--- src/rtl/jk_cmd_seq.sv ---
// rtl/jk_cmd_seq.sv - FIFO-buffered command sequencer driving a JK flip-flop stage
// Optional JK_SEQ_PRED_EN adds q/q_pred/mismatch flip-flop prediction.
module jk_cmd_seq #(
   parameter int DEPTH = 4,
   parameter int RPT_W = 4
) (
   input  logic                    clk,
   input  logic                    reset,
   input  logic                    cmd_valid,
   output logic                    cmd_ready,
   input  logic [1:0]              cmd_jk,
   input  logic [RPT_W-1:0]        cmd_rpt,
   input  logic                    enable,
`ifdef JK_SEQ_PRED_EN
   input  logic                    q,
   output logic                    q_pred,
   output logic                    mismatch,
`endif
   output logic [1:0]              jk,
   output logic                    busy,
   output logic [$clog2(DEPTH):0]  level
);

   localparam int AW = $clog2(DEPTH);
   localparam int LW = AW + 1;

   typedef enum logic {IDLE, ISSUE} state_t;

   logic [RPT_W+1:0]  mem [DEPTH];
   logic [AW-1:0]     wr_ptr, rd_ptr;
   logic [RPT_W+1:0]  head;
   logic [1:0]        head_jk;
   logic [RPT_W-1:0]  head_rpt;
   logic              push, pop, empty, full;

   state_t            state, state_nx;
   logic [1:0]        code, code_nx, jk_nx;
   logic [RPT_W-1:0]  cnt, cnt_nx;

   assign full      = (level == LW'(DEPTH));
   assign empty     = (level == '0);
   assign cmd_ready = !full;
   assign push      = cmd_valid && !full;
   assign head      = mem[rd_ptr];
   assign head_jk   = head[RPT_W+1:RPT_W];
   assign head_rpt  = head[RPT_W-1:0];
   assign busy      = (state == ISSUE);

   always_ff @(posedge clk) begin
      if (push) mem[wr_ptr] <= {cmd_jk, cmd_rpt};
   end

   // Full blocks pushes even when a pop frees a slot in the same cycle.
   always_ff @(posedge clk or posedge reset) begin
      if (reset) begin
         wr_ptr <= '0;
         rd_ptr <= '0;
         level  <= '0;
      end else begin
         if (push) wr_ptr <= wr_ptr + 1'b1;
         if (pop)  rd_ptr <= rd_ptr + 1'b1;
         case ({push, pop})
            2'b10:   level <= level + 1'b1;
            2'b01:   level <= level - 1'b1;
            default: ;
         endcase
      end
   end

   always_ff @(posedge clk or posedge reset) begin
      if (reset) begin
         state <= IDLE;
         code  <= 2'b00;
         cnt   <= '0;
         jk    <= 2'b00;
      end else begin
         state <= state_nx;
         code  <= code_nx;
         cnt   <= cnt_nx;
         jk    <= jk_nx;
      end
   end

   // Each enabled ISSUE edge either spends one more repeat or retires the command;
   // a disabled edge parks jk at hold without touching the count.
   always_comb begin
      state_nx = state;
      code_nx  = code;
      cnt_nx   = cnt;
      jk_nx    = 2'b00;
      pop      = 1'b0;
      case (state)
         IDLE: begin
            if (!empty && enable) begin
               pop      = 1'b1;
               code_nx  = head_jk;
               cnt_nx   = head_rpt;
               jk_nx    = head_jk;
               state_nx = ISSUE;
            end
         end
         ISSUE: begin
            if (enable) begin
               if (cnt != '0) begin
                  cnt_nx = cnt - 1'b1;
                  jk_nx  = code;
               end else if (!empty) begin
                  pop     = 1'b1;
                  code_nx = head_jk;
                  cnt_nx  = head_rpt;
                  jk_nx   = head_jk;
               end else begin
                  state_nx = IDLE;
               end
            end
         end
         default: state_nx = IDLE;
      endcase
   end

`ifdef JK_SEQ_PRED_EN
   always_ff @(posedge clk or posedge reset) begin
      if (reset) begin
         q_pred   <= 1'b0;
         mismatch <= 1'b0;
      end else begin
         case (jk)
            2'b01:   q_pred <= 1'b0;
            2'b10:   q_pred <= 1'b1;
            2'b11:   q_pred <= !q_pred;
            default: ;
         endcase
         if (q != q_pred) mismatch <= 1'b1;
      end
   end
`endif

endmodule

--- config.mk ---
export PLATFORM = asap7
export DESIGN_NAME = jk_cmd_seq
export DESIGN_NICKNAME = d
export VERILOG_FILES = /design/src/rtl/jk_cmd_seq.sv
export SDC_FILE = /design/constraint.sdc
export NUM_CORES = 1
export LEC_CHECK = 0
export ABC_AREA = 1
export BUFFER_PORTS_ARGS = -buffer_cell BUFx2_ASAP7_75t_R
export CAP_MARGIN = 10
export CORE_MARGIN = 2
export CORE_UTILIZATION = 36
export CORNER = BC
export CTS_BUF_LIST = BUFx4_ASAP7_75t_R BUFx8_ASAP7_75t_R
export DETAILED_ROUTE_END_ITERATION = 10
export PLACE_DENSITY = 0.53
export SLEW_MARGIN = 20
export SYNTH_ARGS = -nofsm -noshare
export SYNTH_HDL_FRONTEND = slang
export SYNTH_SLANG_ARGS = --single-unit
--- constraint.sdc ---
# times in ps, capacitances in fF
create_clock -name clk -period 222 [get_ports clk]
set_input_delay 33.3 -clock clk [delete_from_list [all_inputs] [get_ports clk]]
set_output_delay 33.3 -clock clk [all_outputs]
set_load 2 [all_outputs]
# Yosys cells after proc, flatten, opt, wreduce, memory -nomap -nowiden

Memories as Yosys holds them, arrays and structs flattened.
Index checks and enable logic that the tools add are counted.

Memories: 1
Logic and storage cells: 57
Output and inout port bits: 7
Memory bits (writable): 24
Register bits after elaboration: 16
Input port bits: 10

Equality and inequality tests: 8
Mux-type cells: 26
Bitwise gates (word level): 1
Add/sub/neg operators: 5
Reductions and logical operators: 9

Memory list:

| name | depth | width | rd ports | clocked after memory_dff | wr ports | line | RTL |
|---|---|---|---|---|---|---|---|
| mem  | 4     | 6     | 1        | 0                        | 1        | 29   | `logic [RPT_W+1:0] mem [DEPTH];` |

Operators by type and width:

| kind                | count |
|---|---|
| $mux 2              | 8 |
| $mux 4              | 4 |
| $mux 1              | 8 |
| $ne 2x2->1 const B  | 4 |
| $pmux 2 s2          | 2 |
| $pmux 4 s2          | 1 |
| $pmux 3 s2          | 1 |
| $add 2x1->2 const B | 2 |
| $pmux 1 s2          | 2 |
| $reduce_and 4->1    | 1 |
| $reduce_bool 4->1   | 1 |
| $sub 4x1->4 const B | 1 |
| $add 3x1->3 const B | 1 |
| $eq 3x3->1 const B  | 1 |
| $logic_not 3->1     | 1 |
| $ne 3x2->1 const B  | 1 |
| $reduce_and 3->1    | 1 |
| $sub 3x1->3 const B | 1 |
| $eq 2x1->1 const B  | 1 |
| $eq 2x2->1 const B  | 1 |
| $logic_and 1x1->1   | 2 |
| $logic_not 1->1     | 2 |
| $reduce_bool 2->1   | 1 |
| $not 1->1           | 1 |

# Longest topological paths before layout

Gate-level depths: netlist of run 1.

Word-level depth: 7
Gate-level depth with buffers: 7
Mapped depth without buffers: 7

# Worst setup path before layout of run 1

Ideal clock, no wire load.

Kind: register -> register
Start: register level[1]
End: memory mem[3][4] in the netlist's numbering
Setup time: 15.0 ps
Data required time: 207.0 ps
Arrival time: 180.9 ps
Clock period less this slack: 195.9 ps
Buffers on the path: 1
Stages on the path, launching flop included: 8
Setup slack: 26.1 ps
Cell sequence: DFFASRHQNx1 NAND2x2 OAI21x1 NOR2x2 AND2x4 BUFx12f NOR2x1 AO21x2

Cells in the longest elaborated chain, start to end: 5

RTL lines:

| what                         | line | RTL |
|---|---|---|
| start, declared              | 21   | `output logic [$clog2(DEPTH):0] level` |
| start signal, assigned       | 63   | `2'b10: level <= level + 1'b1;` |
| start signal, assigned       | 64   | `2'b01: level <= level - 1'b1;` |
| $eq 3x3->1                   | 40   | `assign full = (level == LW'(DEPTH));` |
| $logic_not 1->1              | 43   | `assign push = cmd_valid && !full;` |
| $logic_and 1x1->1            | 43   |  |
| $mux 1                       | 50   | `if (push) mem[wr_ptr] <= {cmd_jk, cmd_rpt};` |
| $mux 1 (not written as such) | 50   |  |
| end, declared                | 29   |  |

No other way between the ends.

# Final worst setup path of run 1

Start: register level[0]
End: output port cmd_ready

Cells in the longest elaborated chain, start to end: 2

RTL lines:

| what            | line | RTL |
|---|---|---|
| $eq 3x3->1      | 40   |  |
| $logic_not 1->1 | 42   | `assign cmd_ready = !full;` |
| end, declared   | 10   | `output logic cmd_ready,` |

No other way between the ends.

==> results of run 1 <==
-- metrics by stage --
step | total power [W] | cells | hold WS (ps)
after detailed placement | 0.00140 | 316 | 40.5
after floorplan | 0.00133 | 237 | 38.9
final | 0.00154 | 324 | 6.13
after global routing | 0.00161 | 324 | 4.47
after global placement | 0.00140 | 316 | 39.9
after CTS | 0.00156 | 324 | 5.70
-- report_power, final --
part	leakage, nW	switching (W)	internal, W
logic	12.0	0.000389	0.000372
registers	5.52	0.000122	0.000496
clock network	0.544	0.0000992	0.0000618
-- cell usage in the layout (no fill, tap or decap), drive strengths merged, types with 2 or more instances in the layout --
cell type  netlist  routed
NAND2           25      25
DFFASRHQN       16      16
OAI21           11      11
AOI22            2       2
AOI21            8       8
XOR2             6       6
TIEHI            1      16
NAND3            2       2
DFFHQN          24      24
BUF              7      25
AND2             8       8
AO21            40      40
NOR2            29      29
OA21            10      10
AND3             2       2
INV             29      32
-- cells in the mapped netlist (all sizes together) --
| cell type | number |
|---|---|
| AOI21 | 8 |
| DFFASRHQN | 16 |
| OAI21 | 11 |
| AOI211 | 1 |
| NOR3 | 1 |
| AND2 | 8 |
| INV | 29 |
| TIEHI | 1 |
| AO21 | 40 |
| AOI22 | 2 |
| AND3 | 2 |
| NAND2 | 25 |
| OA21 | 10 |
| DFFHQN | 24 |
| NAND3 | 2 |
| NOR2 | 29 |
| XOR2 | 6 |
| BUF | 7 |
-- routing by layer --
metal	up-vias	routed length, um	global-route usage [%]
M1	758	-	-
M2	1003	224	8.35
M3	43	233	7.05
M4	11	21	1.20
M5	0	11	1.09
M6	0	0	0
M7	-	0	0
-- state kept, by name, indices dropped and copies added (netlist names) --
register,flops
wr_ptr,2
jk,2
rd_ptr,2
mem,24
level,3
busy,1
code,2
cnt,4
-- final timing paths --
check / end / cells past startpoint
min in group asynchronous: level[1]$_DFFE_PP0P_ / 2
max in group asynchronous: cnt[2]$_DFFE_PP0P_ / 2
worst min-delay path: mem[2][4]$_DFFE_PP_ / 2
worst max-delay path: cmd_ready / 4
worst min register to register: code[1]$_DFFE_PP0P_ / 1
worst max register to register: rd_ptr[1]$_DFFE_PP0P_ / 5
-- critical path, stage by stage (launching register included) --
cell and delay, ps:
DFFASRHQNx1 57, NAND2x2 24, INVx1 15, NAND2x1 9, BUFx2 16
-- area by class of cell --
class	count	area share (%)
Clock buffer	5	1.47
Clock inverter	3	0.674
Inverter	29	3.87
Multi-Input combinational cell	145	44.3
Sequential cell	40	37.7
Tap cell	66	5.56
Tie cell	16	2.02
Timing Repair Buffer	20	4.38
-- cells by family (layout without fill, tap and decap cells) --
kind of cell / after synthesis / in the layout / share of synthesized area [%]
other cells: 1 / 16 / 0.142
compound gates: 72 / 72 / 24.0
xor+xnor: 6 / 6 / 3.22
flops: 40 / 40 / 42.4
simple gates: 67 / 67 / 22.6
buf+inv: 36 / 57 / 7.71
==> impl_metrics.py, run 1 <==
metrics = {
    "placed_design": {
        "pre_cts_slack_ps": 31.9,
        "hpwlAfterDp_um": 378,
        "gp_congestion": 0.510,
        "place.port_buffers": 16,
        "place_area_um2": 33.9,
    },
    "grt": {
        "grt_max_degree": 17,
        "grt.overflow.total": 0,
        "grt_pass1_wl_um": 840,
        "grt_pass1_vias": 1748,
        "track_usage_pct": 3.63,
    },
    "drt": {
        "wl_um": 492,
        "drt-pass1-iter-count": 2,
        "ant_nets": 0,
        "drt_iter0_markers": 30,
        "via_count": 1815,
        "routedWlPerCell_um": 1.52,
        "route.detailed.drc": 0,
        "drt-vias-per-instance": 5.60,
    },
    "flow_run": {
        "cap_violations": 0,
    },
    "cells_and_area": {
        "antennaDiodeCount": 0,
        "area_growth_pct": 12.3,
        "drive_gt1_share_pct": 31.0,
        "nFillCells": 428,
        "nets": 267,
        "finalInstanceArea_um2": 34.6,
        "fin_util_pct": 42.3,
        "multi_input_area_um2": 15.3,
        "register_area_um2": 13.1,
    },
    "floorplan": {
        "fp-row-count": 33,
        "dieArea_um2": 176,
        "die_x_um": 13.3,
        "coreArea_um2": 81.8,
        "die_h_um": 13.3,
        "ios": 17,
        "start_util_pct": 37.7,
    },
    "synthesis": {
        "yosys_warnings": 1,
        "synth-seq-cells": 40,
        "syn_inst": 222,
        "seq_area_frac_synth_pct": 42.4,
        "synthTopCellsByArea": "DFFHQNx1 23%, DFFASRHQNx1 20%, AO21x1 7.7%",
        "synth_area_per_cell_um2": 0.139,
        "ys_types": 27,
        "mappedNetlistArea_um2": 30.8,
        "yosysTopAreaCellShare_pct": 22.7,
        "synth_top_area_cell": "DFFHQNx1",
    },
    "clocking": {
        "hold_buffers": 0,
        "cts.sinks": 40,
        "ctsResizeCount": 0,
        "cts_buffers": 5,
        "htreeDepth": 2,
        "cts_tree": "done",
        "clockBufferDepth": 2,
        "cts_root_buf": "BUFx4",
        "cts_setup_buffers": 0,
        "insertion_delay_ps": 43,
        "clk_pin_slew_ps": 19,
    },
    "timing": {
        "final-hold-violation-count": 0,
        "finClkSkew_ps": 2.85,
        "maxSlewViolCount": 0,
        "setup_tns_ps": 0,
        "worst_pin_slew_ps": 102,
        "rsz0062_at_grt": "false",
        "period_needed_ps": 199,
        "finalCritPeriodShare_pct": 89.4,
        "fin_ws_ps": 23.4,
        "fmax_ghz": 5.04,
        "maxSlewHeadroom_pct": 68.0,
        "setup_violations": 0,
    },
    "hold_path": {
        "hp-class": "primary input to flip-flop",
        "worstHoldStart": "cmd_jk[0]",
    },
    "critical_path": {
        "crit_path_start_kind": "flip-flop",
        "crit_path_end_kind": "output pin",
        "reg2reg_from": "cnt[0]$_DFFE_PP0P_",
        "r2r_slack_ps": 30,
        "cp.required_ps": 189,
        "cp_max_fo": 5,
        "critPathArrivalTime_ps": 165,
        "path_class": "flip-flop to output pin",
        "crit_path_start": "level[0]$_DFFE_PP0P_",
    },
    "power": {
        "ir_drop_v": 0.00728,
        "p_leak_nw": 18.0,
        "power_density_mw_per_mm2": 44500,
    },
    "run_status": {
        "status": "finished, final reports clean",
    },
}
(Power assumes the default switching activity.)
==> run 2, diff against run 1 <==
CORE_UTILIZATION = 55   (was 36)
PLACE_DENSITY = 0.75   (was 0.53)
==> impl_metrics.py, run 2 (same netlist as run 1, synthesis figures left out) <==
metrics = {
    "run_status": {
        "status": "finished, final reports clean",
    },
    "cells_and_area": {
        "regMostFlops": "mem",
        "most-common-layout-cells": "27 x AO21x1, 25 x INVx1, 24 x DFFHQNx1",
        "area_growth_pct": 11.1,
        "antennaDiodeCount": 0,
        "multi_input_area_um2": 15.3,
        "largest_reg_flops": 24,
        "layout_commonest_cell": "AO21x1",
        "nFillCells": 301,
        "top_regs": "mem (24), cnt (4), level (3)",
        "register_area_um2": 13.1,
        "drive_gt1_share_pct": 31.0,
        "nets": 267,
    },
    "grt": {
        "grt_pass1_vias": 1764,
        "grt_pass1_wl_um": 805,
        "track_usage_pct": 4.57,
        "grt_max_degree": 17,
        "grt.overflow.total": 0,
    },
    "power": {
        "power_density_mw_per_mm2": 44800,
        "ir_drop_v": 0.00759,
        "p_leak_nw": 18.0,
        "power.total_w": 0.00153,
    },
    "critical_path": {
        "reg2reg_from": "cnt[0]$_DFFE_PP0P_",
        "crit_path_start_kind": "flip-flop",
        "crit_path_end_kind": "output pin",
        "path_class": "flip-flop to output pin",
        "crit_path_start": "level[0]$_DFFE_PP0P_",
        "critPathArrivalTime_ps": 165,
        "cp.required_ps": 189,
        "cp_max_fo": 5,
        "r2r_slack_ps": 30,
    },
    "floorplan": {
        "die_x_um": 11.5,
        "fp-row-count": 27,
        "die_h_um": 11.5,
        "start_util_pct": 57.2,
        "ios": 17,
        "coreArea_um2": 53.9,
        "dieArea_um2": 132,
    },
    "clocking": {
        "insertion_delay_ps": 42,
        "hold_buffers": 0,
        "cts_buffers": 5,
        "cts.sinks": 40,
        "cts_setup_buffers": 0,
        "cts_root_buf": "BUFx4",
        "htreeDepth": 2,
        "clk_pin_slew_ps": 18,
        "ctsResizeCount": 0,
        "cts_tree": "done",
        "clockBufferDepth": 2,
    },
    "timing": {
        "setup_violations": 0,
        "period_needed_ps": 198,
        "finClkSkew_ps": 2.34,
        "final-hold-violation-count": 0,
        "worst_pin_slew_ps": 99.5,
        "maxSlewHeadroom_pct": 68.9,
        "setup_tns_ps": 0,
        "finalCritPeriodShare_pct": 89.3,
        "fmax_ghz": 5.04,
        "maxSlewViolCount": 0,
        "rsz0062_at_grt": "false",
    },
    "drt": {
        "drt-vias-per-instance": 5.92,
        "route.detailed.drc": 0,
        "ant_nets": 0,
        "routedWlPerCell_um": 1.49,
        "wl_um": 464,
        "via_count": 1847,
        "drt-pass1-iter-count": 2,
        "drt_iter0_markers": 23,
    },
    "hold_path": {
        "worstHoldStart": "cmd_jk[0]",
        "hp-class": "primary input to flip-flop",
    },
    "placed_design": {
        "place.port_buffers": 16,
        "hpwlAfterDp_um": 356,
        "gp_congestion": 0.559,
    },
    "flow_run": {
        "cap_violations": 0,
    },
}
## run 2: cell count changes in the layout (fill, tap and decap cells not counted)
cell / change
INVx2: +2
INVx3: -1
INVx4: -1
## run 2: final timing paths
kind / end / cells after the start
worst max-delay path: cmd_ready / 4
worst min-delay path: mem[2][4]$_DFFE_PP_ / 2
worst max register to register: level[0]$_DFFE_PP0P_ / 5
worst min register to register: jk[1]$_DFF_PP0_ / 1
max in group asynchronous: cnt[1]$_DFFE_PP0P_ / 2
min in group asynchronous: level[2]$_DFFE_PP0P_ / 2
## run 2: metrics by stage
step / worst slack (ps) / hold slack [ps] / cell area (um2) / std cells / util (%)
2_1_floorplan: 26.1 / 38.9 / 31.5 / 237 / -
3_3_place_gp: 33.8 / 40.1 / 33.5 / 304 / 62.2
3_5_place_dp: 32.5 / 40.5 / 33.5 / 304 / 62.2
4_1_cts: 23.4 / 7.16 / 34.2 / 312 / 63.5
5_1_grt: 15.7 / 5.94 / 34.2 / 312 / 63.5
6_report: 23.7 / 6.91 / 34.2 / 312 / 63.5
## run 2: cell type report
| cell class | instances | share of cell area [%] |
|---|---|---|
| tie | 16 | 2.04 |
| multi-input combinational | 145 | 44.8 |
| clock inverter | 3 | 0.554 |
| sequential | 40 | 38.2 |
| clock buffer | 5 | 1.49 |
| timing repair buffer | 20 | 4.43 |
| inverter | 29 | 3.92 |
| tap | 54 | 4.60 |
## run 2: metal layers
metal	part of all wire (%)	wire (um)	track usage, %
M5	3.0	14	1.47
M4	5.6	26	1.64
M6	0	0	0
M2	43	198	10.2
M7	0	0	0
M3	48	225	8.86
## run 2: worst max-delay path, cell delays in order (launching register included)
cell and delay, ps:
DFFASRHQNx1 56, NAND2x2 24, INVx1 15, NAND2x1 10, BUFx2 16
## run 2: power breakdown
part           switching (W)  leakage, nW  internal, W
Sequential          0.000122         5.52     0.000497
Combinational       0.000389         12.0     0.000372
Clock              0.0000934        0.495    0.0000595
==> run 3, diff against run 2 <==
PLACE_DENSITY = 0.77   (was 0.75)
REMOVE_ABC_BUFFERS = 1   (was default)
clock period = 180 ps   (was 222 ps; I/O delays follow)
==> impl_metrics.py, run 3 (same netlist as run 1, synthesis figures left out) <==
metrics = {
    "floorplan": {
        "die_x_um": 11.5,
        "ios": 17,
        "coreArea_um2": 53.9,
        "dieArea_um2": 132,
        "fp-row-count": 27,
        "start_util_pct": 57.2,
        "die_h_um": 11.5,
    },
    "drt": {
        "m3WireLength_um": 241,
        "drt-vias-per-instance": 5.84,
        "route.m4.wl_um": 32,
        "route.detailed.drc": 0,
        "drt_iter0_markers": 30,
        "wl_m2_um": 190,
        "ant_nets": 0,
        "drt-pass1-iter-count": 4,
        "wl_um": 477,
        "via_count": 1903,
        "routedWlPerCell_um": 1.46,
    },
    "hold_path": {
        "hp-class": "primary input to flip-flop",
    },
    "critical_path": {
        "critPathArrivalTime_ps": 215,
        "cp_max_fo": 12,
        "cp.required_ps": 220,
        "crit_path_start_kind": "flip-flop",
        "path_class": "flip-flop to flip-flop",
        "crit_path_end_kind": "flip-flop",
    },
    "placed_design": {
        "hpwlAfterDp_um": 367,
        "place.port_buffers": 16,
        "pre_cts_slack_ps": -0.991,
        "gp_congestion": 0.547,
        "placed_cells": 315,
        "place_area_um2": 34.5,
    },
    "clocking": {
        "htreeDepth": 2,
        "cts_root_buf": "BUFx4",
        "clk_pin_slew_ps": 18,
        "cts_tree": "done",
        "insertion_delay_ps": 42,
        "cts_buffers": 5,
        "clockBufferDepth": 2,
        "cts.sinks": 40,
        "hold_buffers": 0,
    },
    "power": {
        "power_frac_comb_pct": 52.2,
        "power_density_mw_per_mm2": 55900,
        "ir_drop_v": 0.00893,
        "internal-power_w": 0.00124,
        "p_sw_w": 0.000756,
        "p_sw_share_pct": 37.9,
        "power_frac_seq_pct": 37.1,
        "p_clk_share_pct": 10.7,
        "p_leak_nw": 19.4,
    },
    "grt": {
        "grt_max_degree": 17,
        "grt_pass1_vias": 1816,
        "track_usage_pct": 4.67,
        "grt.overflow.total": 0,
        "grt_pass1_wl_um": 830,
    },
    "cells_and_area": {
        "stdcell_count": 326,
        "area_growth_pct": 15.8,
        "layout_commonest_cell": "AO21x1",
        "finalInstanceArea_um2": 35.7,
        "largest_reg_flops": 24,
        "top_regs": "mem (24), cnt (4), level (3)",
        "drive_gt1_share_pct": 34.9,
        "antennaDiodeCount": 0,
        "nets": 281,
        "most-common-layout-cells": "27 x AO21x1, 24 x INVx1, 24 x DFFHQNx1",
        "regMostFlops": "mem",
    },
    "timing": {
        "maxSlewViolCount": 0,
        "finClkSkew_ps": 2.54,
        "setup_violations": 0,
        "worst_pin_slew_ps": 102,
        "fmax_ghz": 5.72,
        "period_needed_ps": 175,
        "finalCritPeriodShare_pct": 97.2,
        "fin_ws_ps": 5.09,
        "rsz0062_at_grt": "true",
        "maxSlewHeadroom_pct": 68.1,
        "final-hold-violation-count": 0,
    },
    "run_status": {
        "status": "finished, final reports clean",
    },
    "flow_run": {
        "cap_violations": 0,
    },
}
[run 3: changes by cell type in the layout (fill, tap and decap cells not counted), sizes merged]
cell and delta:
BUF +16, INV -2
[run 3: metrics by stage]
stage / power [W] / util [%] / hold slack (ps) / setup TNS (ps)
after floorplan: 0.00159 / - / 32.6 / -226
after global placement: 0.00177 / 64.0 / 40.3 / 0
after detailed placement: 0.00178 / 64.0 / 40.8 / -2.52
after CTS: 0.00199 / 65.7 / 1.81 / 0
after global routing: 0.00207 / 66.2 / 0.851 / -3.55
final: 0.00199 / 66.2 / 2.15 / 0
[run 3: critical path, cell delays in order (launching register included)]
cell	delay [ps]
DFFASRHQNx1	50
NAND2x2	14
OAI21x1	28
NOR2x2	19
NAND2x2	29
NOR2x1	12
AO21x1	17
[run 3: final timing paths]
check | endpoint | startpoint | slack [ps] | cells past startpoint
max in group asynchronous | wr_ptr[1]$_DFFE_PP0P_ | reset | 156 | 2
min reg2reg | code[1]$_DFFE_PP0P_ | code[1]$_DFFE_PP0P_ | 41 | 1
max | mem[1][4]$_DFFE_PP_ | level[0]$_DFFE_PP0P_ | 5 | 6
min in group asynchronous | cnt[2]$_DFFE_PP0P_ | reset | 6 | 2
max reg2reg | mem[1][4]$_DFFE_PP_ | level[0]$_DFFE_PP0P_ | 5 | 6
min | mem[1][0]$_DFFE_PP_ | cmd_rpt[0] | 2 | 2
[run 3: power groups by stage]
| stage | combinational [W] | sequential, W | clock [W] |
|---|---|---|---|
| floorplan | 0.000799 | 0.000792 | 0 |
| global placement | 0.00101 | 0.000754 | 0 |
| detailed placement | 0.00102 | 0.000755 | 0 |
| CTS | 0.00104 | 0.000740 | 0.000216 |
| global route | 0.00109 | 0.000748 | 0.000225 |
| finish | 0.00104 | 0.000740 | 0.000213 |
[run 3: area by class of cell]
cell class / count / area (um2)
Clock buffer: 7 / 0.787
Tie cell: 16 / 0.700
Sequential cell: 40 / 13.1
Multi-Input combinational cell: 145 / 15.3
Tap cell: 54 / 1.57
Fill cell: 297 / 18.3
Clock inverter: 1 / 0.0583
Timing Repair Buffer: 34 / 2.80
Inverter: 29 / 1.36
[run 3: timing repair]
action / 4_1_cts / 5_1_grt
endpoints found under the setup margin: 5 / 8
pin swaps: 0 / 3
gates resized for setup: 0 / 2
setup buffers: 1 / 2
gates cloned: 0 / 0
[run 3: routing by layer]
| layer | vias to the layer above | track usage (%) | share of wire, % |
|---|---|---|---|
| M7 | - | 0 | 0 |
| M6 | 0 | 0 | 0 |
| M5 | 0 | 1.47 | 2.7 |
| M4 | 16 | 1.76 | 6.7 |
| M3 | 74 | 9.23 | 51 |
| M2 | 1027 | 10.2 | 40 |
| M1 | 786 | - | - |
